$ cat config.mk
export PLATFORM = ihp-sg13g2
export DESIGN_NAME = nibble_serial_add_seq
export DESIGN_NICKNAME = d
export VERILOG_FILES = /design/src/rtl/nibble_serial_add_seq.sv
export SDC_FILE = /design/constraint.sdc
export NUM_CORES = 1
export LEC_CHECK = 0
export BUFFER_PORTS_ARGS = -buffer_cell sg13g2_buf_4
export CAP_MARGIN = 10
export CORE_MARGIN = 25
export CORE_UTILIZATION = 45
export DETAILED_ROUTE_END_ITERATION = 10
export HOLD_SLACK_MARGIN = 0.03
export PLACE_DENSITY = 0.77
export SLEW_MARGIN = 20
export SYNTH_ARGS = -nofsm -noshare
export SYNTH_HDL_FRONTEND = slang
export SYNTH_SLANG_ARGS = --single-unit
$ cat constraint.sdc
create_clock -name clk -period 1.05 [get_ports clk]
set_clock_uncertainty 0.2 [all_clocks]
set_input_delay 0.0525 -clock clk [delete_from_list [all_inputs] [get_ports clk]]
set_output_delay 0.0525 -clock clk [all_outputs]
set_load 0.05 [all_outputs]
$ cat src/rtl/nibble_serial_add_seq.sv
// nibble_serial_add_seq: sequences a wide add through an external 4-bit ripple adder,
// one nibble per cycle, least-significant nibble first.
// Operands arrive on a valid/ready handshake; the wide result leaves on another.
// Optional feature macro: ADDSEQ_SUB_EN adds a 'sub' input for two's-complement subtraction.
module nibble_serial_add_seq #(
  parameter int unsigned NIBBLES = 4
) (
  input  logic                   clk,
  input  logic                   rst_n,
  input  logic                   in_valid,
  output logic                   in_ready,
  input  logic [4*NIBBLES-1:0]   op_a,
  input  logic [4*NIBBLES-1:0]   op_b,
  input  logic                   cin_in,
`ifdef ADDSEQ_SUB_EN
  input  logic                   sub,
`endif
  output logic [3:0]             add_a,
  output logic [3:0]             add_b,
  output logic                   add_cin,
  input  logic [3:0]             add_sum,
  input  logic                   add_cout,
  output logic                   out_valid,
  input  logic                   out_ready,
  output logic [4*NIBBLES-1:0]   result,
  output logic                   cout_out
);

  localparam int unsigned W    = 4 * NIBBLES;
  localparam int unsigned IdxW = $clog2(NIBBLES);

  localparam logic [IdxW-1:0] IdxLast = IdxW'(NIBBLES - 1);

  localparam logic [1:0] StIdle = 2'd0;
  localparam logic [1:0] StRun  = 2'd1;
  localparam logic [1:0] StDone = 2'd2;

  logic [1:0]      state_q, state_d;
  logic [IdxW-1:0] idx_q, idx_d;
  logic [W-1:0]    a_q, a_d;
  logic [W-1:0]    b_q, b_d;
  logic            carry_q, carry_d;
  logic [W-1:0]    result_q, result_d;
  logic            cout_q, cout_d;

  // Bit offset of the nibble currently being processed.
  logic [IdxW+1:0] bit_ofs;
  assign bit_ofs = {idx_q, 2'b00};

  // Next-state logic: accept operands, step through nibbles, hold result until consumed.
  always_comb begin
    state_d  = state_q;
    idx_d    = idx_q;
    a_d      = a_q;
    b_d      = b_q;
    carry_d  = carry_q;
    result_d = result_q;
    cout_d   = cout_q;
    case (state_q)
      StIdle: begin
        if (in_valid) begin
          a_d     = op_a;
          b_d     = op_b;
          carry_d = cin_in;
          idx_d   = '0;
          state_d = StRun;
`ifdef ADDSEQ_SUB_EN
          // a - b == a + ~b + 1; cin_in is ignored when subtracting.
          if (sub) begin
            b_d     = ~op_b;
            carry_d = 1'b1;
          end
`endif
        end
      end
      StRun: begin
        result_d[bit_ofs +: 4] = add_sum;
        carry_d                = add_cout;
        if (idx_q == IdxLast) begin
          cout_d  = add_cout;
          state_d = StDone;
        end else begin
          idx_d = idx_q + 1'b1;
        end
      end
      StDone: begin
        if (out_ready) state_d = StIdle;
      end
      default: state_d = StIdle;
    endcase
  end

  // State registers with asynchronous active-low reset.
  always_ff @(posedge clk or negedge rst_n) begin
    if (!rst_n) begin
      state_q  <= StIdle;
      idx_q    <= '0;
      a_q      <= '0;
      b_q      <= '0;
      carry_q  <= 1'b0;
      result_q <= '0;
      cout_q   <= 1'b0;
    end else begin
      state_q  <= state_d;
      idx_q    <= idx_d;
      a_q      <= a_d;
      b_q      <= b_d;
      carry_q  <= carry_d;
      result_q <= result_d;
      cout_q   <= cout_d;
    end
  end

  // Outputs are decoded from registered state only; adder inputs are zero outside RUN.
  always_comb begin
    in_ready  = (state_q == StIdle);
    out_valid = (state_q == StDone);
    result    = result_q;
    cout_out  = cout_q;
    add_a     = 4'h0;
    add_b     = 4'h0;
    add_cin   = 1'b0;
    if (state_q == StRun) begin
      add_a   = a_q[bit_ofs +: 4];
      add_b   = b_q[bit_ofs +: 4];
      add_cin = carry_q;
    end
  end

endmodule

; ---- Word-level counts from Yosys, hierarchy flattened
; Index checks and enable logic that the tools add are counted.
; W data, S select, Z words.
[op_classes]
addsub = 2
eq_ne = 7
shifts = 4
mux = 13
n_reduce_logical = 7
[op_table]
columns = operator, count
row1 = $shiftx A16 B5 Y4, 2
row2 = $bwmux W16, 1
row3 = $shift A4 B6 Y16 const A, 1
row4 = $shiftx A4 B6 Y16, 1
row5 = $mux W2, 5
row6 = $mux W4, 2
row7 = $ne A2 B2 Y1 const B, 3
row8 = $neg A4 Y6, 1
row9 = $pmux W2 S3, 1
row10 = $reduce_and A2 Y1, 3
row11 = $reduce_and A3 Y1, 2
row12 = $eq A2 B2 Y1 const B, 2
row13 = $pmux W2 S2, 1
row14 = $add A2 B1 Y2 const B, 1
row15 = $eq A2 B1 Y1 const B, 1
row16 = $logic_not A2 Y1, 1
row17 = $mux W1, 2
row18 = $ne A2 B1 Y1 const B, 1
row19 = $pmux W1 S2, 1
row20 = $reduce_bool A2 Y1, 1
[word_totals]
ff_bits = 54
input_bits = 42
output_inout_bits = 28
word_cells = 40

; ---- Longest topological paths before layout
; Gate-level depths: netlist (run 1).
[logic_depth]
word_depth = 3
ltp_mapped = 4
mapped_depth_nobuf = 3

; ---- Worst setup path before layout (run 1)
; Ideal clock, no wire load.
[synth_timing]
path_type = reg2reg
from = register state_q[1]
to = register state_q[1]
setup_ps = 120
arrival_time_ps = 769
required_ps = 730
slack_ps = -39
path_stages_with_launch = 4
n_path_buf = 0
period_less_slack_ps = 1089
path_cell_list = dfrbpq_1 -> nor2b_1 -> nand2b_1 -> nand2b_1
[synth_via]
elab_chain_len = 3
elab_cells_between_ends = 8
classes_between = 5 x eq/ne / 1 x mux / 2 x reduce/logical
[synth_rtl]
columns = item, line_no
row1 = from (decl), 38  ; logic [1:0] state_q, state_d;
row2 = from (signal assigned), 96  ; state_q <= StIdle;
row3 = from (signal assigned), 104  ; state_q <= state_d;
row4 = $eq A2 B2 Y1 (*), n/a
row5 = net out_valid, 23  ; output logic out_valid,
row6 = $ne A2 B1 Y1 (no line), n/a
row7 = $reduce_and A3 Y1 (no line), n/a
; The timed path passes the listed nets; every way through them passes the cells marked *.
; A chain may end at the register's enable or synchronous reset.

; ---- Final worst setup path (run 1)
[layout_timing]
from = register idx_q[0]
to = output add_b[2]
[layout_via]
elab_chain_len = 2
[layout_rtl]
columns = item, line_no
row1 = from (decl), 39  ; logic [IdxW-1:0] idx_q, idx_d;
row2 = from (signal assigned), 105  ; idx_q <= idx_d;
row3 = $shiftx A16 B5 Y4, 125  ; add_b = b_q[bit_ofs +: 4];
row4 = $mux W4, 123  ; if (state_q == StRun) begin
row5 = to (decl), 19  ; output logic [3:0] add_b,
; Every way passes these cells.

==> results.cfg, run 1 <==
[logic_synthesis]
seq_area_frac_synth_pct = 61.34
syn-instance-count = 153
ys_types = 23
ys_warn_count = 1
syn_area_per_cell_um2 = 28.19
synth-seq-cells = 54
synth_area_mm2 = 0.004313
synth_nets = 195

[place]
io_buffers = 69
hpwl_um = 6882
dpl_cell_area_mm2 = 0.005581
gp_congestion = 0.5453

[detailed_routing]
viasPerCell = 5.352
wirelength_um = 9429
final_antenna_net_count = 0
vias = 1702
first_pass_iters = 4
wl_per_cell_um = 29.65
initialDrtViolationCount = 74
drc = 0

[min_path]
hp-start = a_q[6]
min_path_type = register to register

[timing]
slew_viol_final = 0
setup_slack_ps = -162.9
fanout_violations = 0
rsz0062_at_grt = true
min_period_ps = 1213
finalCritPeriodShare_pct = 115.5
worst_pin_slew_ps = 209.8
relSlewSlack_pct = 91.63
max_freq_ghz = 0.8245
final-setup-viol-count = 61
hold_ws_ps = 122.0
hold_viol_final = 0

[floorplan]
tapCellCount = 0
core_mm2 = 0.009208
die_area_mm2 = 0.02187
start_util_pct = 46.84
rows = 25
num_io_pins = 70
fp.dieH_um = 147.9
die_x_um = 147.9

[finish]
nets = 355
area_growth_pct = 59.78
final_cell_mix = 67 x buf_4, 51 x dfrbpq_1, 49 x mux2_1
drive_above_1_share_pct = 39.31
n_antenna_cell = 0
final_core_util_pct = 74.84
design_area_mm2 = 0.006891
fillCellCount = 350
final_common_cell = buf_4

[global_route]
grt_max_degree = 9
overflow = 0
antenna_found_initial = 0
grt_usage_pct = 6.020
grt_pass1_wl_um = 14180
grt_pass1_vias = 1934

[pwr]
power.density_mw_per_mm2 = 1550
p_leak_nw = 229.1
irDropWorstVdd_v = 0.01501

[setup_path]
cp-startpoint = idx_q[0]
r2r_slack_ps = -90
path_class = register to output pin
regToRegStartpoint = idx_q[0]
crit_path_max_fanout = 6
critPathArrivalTime_ps = 960
cp.required_ps = 800
critPathCaptureType = output pin
startpoint_type = register

[clocking]
cts_buffers = 9
clk_pin_slew_ps = 50
cts.sinks = 54
h-tree-depth = 3
clockRootBuffer = buf_4
clk_latency_ps = 230
cts_tree = built
cts_buffer_depth = 2

[status]
status = finished, violations left
failed_checks = negative setup slack

[flow_run]
maxCapViolations = 0
-- worst paths after layout --
kind | depth (start not counted) | to
worst max-delay path | 4 | add_b[2]
worst min-delay path | 1 | a_q[6]
worst max register to register | 5 | result[14]
worst min register to register | 1 | a_q[6]
max in group asynchronous | 4 | a_q[8]
min in group asynchronous | 3 | a_q[3]
-- what timing repair did --
action                                  in CTS  in global routing
endpoints found under the setup margin      46                 63
setup buffers                                6                  5
endpoints found under the hold margin       71                  0
gates resized for setup                     30                 22
pin swaps                                    4                 10
hold buffers                                41                  0
-- critical path, cell delays in order (launching register included) --
cell and delay, ps:
dfrbpq_2 220, buf_8 100, mux4_1 220, and2_2 100, buf_8 90
-- synth_stat cells --
cell type | number | area (µm²)
buf_2 | 2 | 18.14
and2_1 | 11 | 99.79
nand3_1 | 1 | 9.072
mux2_1 | 49 | 889.1
o21ai_1 | 3 | 27.22
nor2b_2 | 1 | 12.70
or2_1 | 1 | 9.072
nand2b_2 | 1 | 14.52
buf_16 | 1 | 45.36
buf_8 | 3 | 70.76
nor2_1 | 2 | 14.52
inv_1 | 2 | 10.89
mux4_1 | 8 | 304.8
nor2_2 | 1 | 10.89
dfrbpq_1 | 54 | 2645
nor3_2 | 1 | 16.33
a21oi_1 | 1 | 9.072
nand3b_1 | 1 | 12.70
nor2b_1 | 1 | 9.072
a21o_1 | 1 | 12.70
buf_1 | 1 | 7.258
nor3_1 | 2 | 18.14
nand2b_1 | 5 | 45.36
-- cells by family (layout without fill, tap and decap cells) --
family          after synthesis  count (layout)  share of synthesized area (%)
compound gates                5               5                          1.136
buf+inv                       9             174                          3.534
flops                        54              54                          61.34
mux                          57              57                          27.68
simple gates                 28              28                          6.310
-- per-stage QoR --
stage                     TNS [ps]  worst slack, ps  instances  power (mW)
after global routing         -8045           -227.5        318       11.16
final                        -4780           -162.9        318       10.68
after floorplan             -740.5           -24.68        153       7.411
after global placement      -80.84           -11.34        252       8.840
after detailed placement    -389.6           -47.94        252       8.901
after CTS                    -3458           -181.3        315       10.36
-- flip-flops by register name, indices dropped and copies added (netlist names) --
| name | count |
|---|---|
| a_q | 16 |
| b_q | 16 |
| result | 16 |
| idx_q | 2 |
| state_q | 2 |
| carry_q | 1 |
| cout_out | 1 |
-- report_power, final --
part,switching (mW),internal (mW),total [mW]
Sequential,0.396,4.22,4.62
Clock,0.442,0.375,0.817
Combinational,2.17,3.08,5.25
Total,3.01,7.67,10.7
-- cell type report --
cell class	instances	area, µm²	area share [%]
timing repair buffer	156	2517	36.52
multi-input combinational	90	1533	22.25
clock inverter	2	10.89	0.1580
clock buffer	14	166.9	2.422
sequential	54	2651	38.47
inverter	2	12.70	0.1843
-- routing by layer --
metal	routed length (µm)	GRT usage, %	vias to the layer above
Metal4	65	0	0
Metal2	5369	15.81	747
Metal5	0	0	-
Metal3	3993	9.063	23
Metal1	-	-	932
Note: power is estimated with default switching activity, not from simulation.
==> inputs of run 2 (changes only) <==
- CTS_BUF_LIST: not set -> sg13g2_buf_4
==> results.cfg, run 2 (synthesized netlist as in run 1, its figures left out) <==
[setup_path]
crit_path_max_fanout = 6
crit_path_frequent_cell = buf_8
startpoint_type = register
r2r_slack_ps = -110
cp_num_buf_inv = 2
reg2reg_depth = 5
crit_slowest_cell = mux4_1
regToRegStartpoint = state_q[1]
crit_path_cell_trace = buf_8, mux4_1, and2_2, buf_8
critPathCaptureType = output pin
critPathArrivalTime_ps = 980
critPathTopFamily = multiplexers
cp.required_ps = 800
path_class = register to output pin
slowest_delay_ps = 230
timing.rr.end = a_q[7]

[floorplan]
num_io_pins = 70
die_area_mm2 = 0.02187
tapCellCount = 0
core_mm2 = 0.009208
die_x_um = 147.9
rows = 25
start_util_pct = 46.84
fp.dieH_um = 147.9

[min_path]
hp-start = a_q[6]
holdPathStages = 1
min_path_type = register to register
min_to = a_q[6]

[timing]
min_period_ps = 1229
setup_slack_ps = -178.5
worst_pin_slew_ps = 218.4
relSlewSlack_pct = 91.29
max_freq_ghz = 0.8140
final-setup-viol-count = 61
slew_viol_final = 0
rsz0062_at_grt = true
hold_ws_ps = 121.8
tns_ps = -5515
finalCritPeriodShare_pct = 117.0
fanout_violations = 0
hold_viol_final = 0

[finish]
nets = 355
n_antenna_cell = 0
final_cell_mix = 67 x buf_4, 51 x dfrbpq_1, 49 x mux2_1
drive_above_1_share_pct = 39.31
final_common_cell = buf_4
seq_area_mm2 = 0.002651
final_cells = 318
fillCellCount = 347
area_growth_pct = 59.57
multi_input_area_mm2 = 0.001533

[detailed_routing]
wl_per_cell_um = 30.27
initialDrtViolationCount = 83
drc = 0
wirelength_um = 9626
wl_metal2_um = 5608
wl_metal4_um = 35
final_antenna_net_count = 0
wl_metal3_um = 3981
vias = 1721
viasPerCell = 5.412
first_pass_iters = 3

[global_route]
overflow = 0
grt_pass1_wl_um = 14120
grt_pass1_vias = 1943
grt.metal4_usage_pct = 0
gr-max-usage-layer = Metal2
metal2_usage_pct = 15.62
antenna_found_initial = 0
grt_usage_pct = 5.965
use_metal3_pct = 9.014
grt_max_degree = 9

[clocking]
cts_buffers = 9
clk_pin_slew_ps = 50
clk_latency_ps = 230
clockRootBuffer = buf_4
cts_tree = built
cts.sinks = 54
h-tree-depth = 3
cts_buffer_depth = 2

[status]
failed_checks = negative setup slack
status = finished, violations left

[pwr]
p_sw_mw = 3.042
irDropWorstVdd_v = 0.01968
p_int_mw = 7.636
comb_power_share_pct = 49.3
clock_power_share_pct = 7.3
swShare_pct = 28.49
seqPwrFrac_pct = 43.4
power.density_mw_per_mm2 = 1552
p_leak_nw = 230.5

[place]
dp_slack_ps = -47.94
io_buffers = 69
hpwl_um = 6882
gp_congestion = 0.5453
dp_cells = 252

[flow_run]
maxCapViolations = 0
[run 2: stage by stage]
step                      total power [mW]  utilization [%]  instance area (µm²)
after global routing                 11.15            74.74                 6882
after detailed placement             8.901            60.61                 5581
final                                10.68            74.74                 6882
after global placement               8.840            60.61                 5581
after floorplan                      7.411                -                 4322
after CTS                            10.32            72.85                 6708
[run 2: worst max path at each step]
stage | cells after the start | startpoint | end | slack (ps)
after floorplan | 4 | state_q[1] | a_q[12] | -20
after global placement | 5 | state_q[1] | b_q[9] | -10
after detailed placement | 5 | state_q[1] | b_q[5] | -50
after CTS | 4 | idx_q[0] | add_b[0] | -180
after global routing | 4 | idx_q[0] | add_b[3] | -240
final | 4 | idx_q[0] | add_b[3] | -180
[run 2: cell type report]
type | count | area share, %
timing repair buffer | 156 | 36.57
clock buffer | 9 | 1.898
sequential | 54 | 38.52
inverter | 2 | 0.1846
clock inverter | 7 | 0.5537
multi-input combinational | 90 | 22.28
[run 2: repair_timing]
action                                  in CTS  in global routing
endpoints found under the setup margin      46                 63
cloned                                       0                  0
setup buffers                                5                  7
resized for setup                           30                 24
hold buffers                                41                  0
hold endpoints to repair                    70                  0
pin swaps                                    4                 10
[run 2: layer usage]
layer	vias to the layer above	share of wire, %
Metal5	-	0
Metal4	0	0.36
Metal3	8	41
Metal2	781	58
Metal1	932	-
[run 2: power groups by stage]
stage	logic [mW]	clock network, mW	registers (mW)
after global placement	4.21	0	4.63
after floorplan	2.35	0	5.06
final	5.26	0.782	4.63
after CTS	4.90	0.803	4.62
after global routing	5.54	0.885	4.73
after detailed placement	4.24	0	4.66
==> inputs of run 3 (changes only) <==
- CORE_ASPECT_RATIO: not set -> 0.7
- CORE_MARGIN: 25 -> 30
==> results.cfg, run 3 (synthesized netlist as in run 1, its figures left out) <==
[status]
status = finished, violations left
failed_checks = negative setup slack

[finish]
area_growth_pct = 59.70
final_core_util_pct = 74.39
drive_above_1_share_pct = 38.85
fillCellCount = 334
seq_area_mm2 = 0.002653
nets = 351
n_antenna_cell = 0
multi_input_area_mm2 = 0.001539
final_cell_mix = 67 x buf_4, 50 x dfrbpq_1, 49 x mux2_1
final_cells = 314
final_common_cell = buf_4

[setup_path]
timing.rr.end = result[9]
regToRegStartpoint = state_q[0]
r2r_slack_ps = -130
crit_path_max_fanout = 7
cp.required_ps = 800
critPathArrivalTime_ps = 980
startpoint_type = register
critPathCaptureType = output pin
path_class = register to output pin
reg2reg_depth = 5

[timing]
final-setup-viol-count = 61
finalCritPeriodShare_pct = 117.2
fanout_violations = 0
min_period_ps = 1231
worst_pin_slew_ps = 217.5
setup_slack_ps = -180.7
rsz0062_at_grt = true
max_freq_ghz = 0.8125
relSlewSlack_pct = 91.33
slew_viol_final = 0
hold_viol_final = 0

[detailed_routing]
vias = 1741
final_antenna_net_count = 0
wl_metal4_um = 6
wl_metal2_um = 5500
wl_per_cell_um = 31.93
initialDrtViolationCount = 62
wirelength_um = 10030
first_pass_iters = 4
viasPerCell = 5.545
wl_metal3_um = 4518
drc = 0

[place]
gp_congestion = 0.5372
dp_cells = 247
io_buffers = 69
hpwl_um = 7267

[flow_run]
maxCapViolations = 0

[pwr]
clock_power_share_pct = 7.3
irDropWorstVdd_v = 0.01335
seqPwrFrac_pct = 43.2
power.density_mw_per_mm2 = 1549
p_sw_mw = 3.056
total_power_mw = 10.67
comb_power_share_pct = 49.5
p_int_mw = 7.612
p_leak_nw = 236.4
swShare_pct = 28.65

[clocking]
cts_buffer_depth = 2
cts_buffers = 9
clockRootBuffer = buf_4
h-tree-depth = 3
cts.sinks = 54
clk_latency_ps = 230
cts_tree = built
clk_pin_slew_ps = 50

[floorplan]
rows = 21
die_area_mm2 = 0.02512
tapCellCount = 0
core_mm2 = 0.009259
fp.dieH_um = 141.9
num_io_pins = 70
start_util_pct = 46.58
die_x_um = 177.0

[min_path]
min_path_type = register to register
hp-start = b_q[5]
min_to = b_q[5]
holdPathStages = 1

[global_route]
overflow = 0
grt_max_degree = 9
grt_pass1_vias = 2068
grt_pass1_wl_um = 14620
grt_usage_pct = 5.360
antenna_found_initial = 0
==> run 3: area by class of cell <==
class | instances | share of cell area [%]
timing repair buffer | 152 | 36.51
clock inverter | 7 | 0.5532
clock buffer | 9 | 1.897
inverter | 2 | 0.1844
sequential | 54 | 38.51
multi-input combinational | 90 | 22.34
==> run 3: worst max path at each step <==
stage                    start  cells after the start  slack (ps)  endpoint
global route          idx_q[0]                      4        -230  add_b[3]
global placement    state_q[1]                      5           9    a_q[6]
detailed placement  state_q[1]                      5         -20   a_q[13]
finish                idx_q[0]                      4        -180  add_b[1]
floorplan           state_q[1]                      4         -20   a_q[12]
CTS                   idx_q[0]                      4        -190  add_b[3]
==> run 3: critical path, cell delays in order (launching register included) <==
cell	delay [ps]
dfrbpq_2	220
buf_8	110
mux4_1	220
and2_2	100
buf_8	90
==> run 3: power by group through the flow <==
stage               Clock, mW  Sequential (mW)  Combinational, mW
finish                  0.777             4.61               5.28
global route            0.861             4.69               5.53
CTS                     0.790             4.61               4.90
detailed placement          0             4.65               4.29
global placement            0             4.63               4.25
floorplan                   0             5.06               2.35
==> run 3: per-stage QoR <==
step | TNS (ps) | instance area [µm²] | hold WS (ps) | worst slack (ps)
6_report | -3607 | 6887 | 119.9 | -180.7
3_5_place_dp | -67.76 | 5592 | 47.69 | -20.60
3_3_place_gp | 0 | 5592 | 47.17 | 8.506
2_1_floorplan | -740.5 | 4322 | -50.49 | -24.68
5_1_grt | -5660 | 6887 | 132.0 | -233.0
4_1_cts | -2691 | 6675 | 124.4 | -187.8
==> run 3: repair_timing <==
action                                  in CTS  in global routing
gates resized for setup                     24                 19
hold buffers                                41                  0
endpoints found under the setup margin      21                 61
setup buffers                                3                  7
pin swaps                                    1                  6
endpoints found under the hold margin       70                  0
==> run 3: per-layer routing <==
layer | global-route usage [%] | part of all wire (%) | up-vias
Metal5 | 0 | 0 | -
Metal4 | 0 | 0.060 | 0
Metal3 | 9.066 | 45 | 4
Metal2 | 12.79 | 55 | 814
Metal1 | - | - | 923
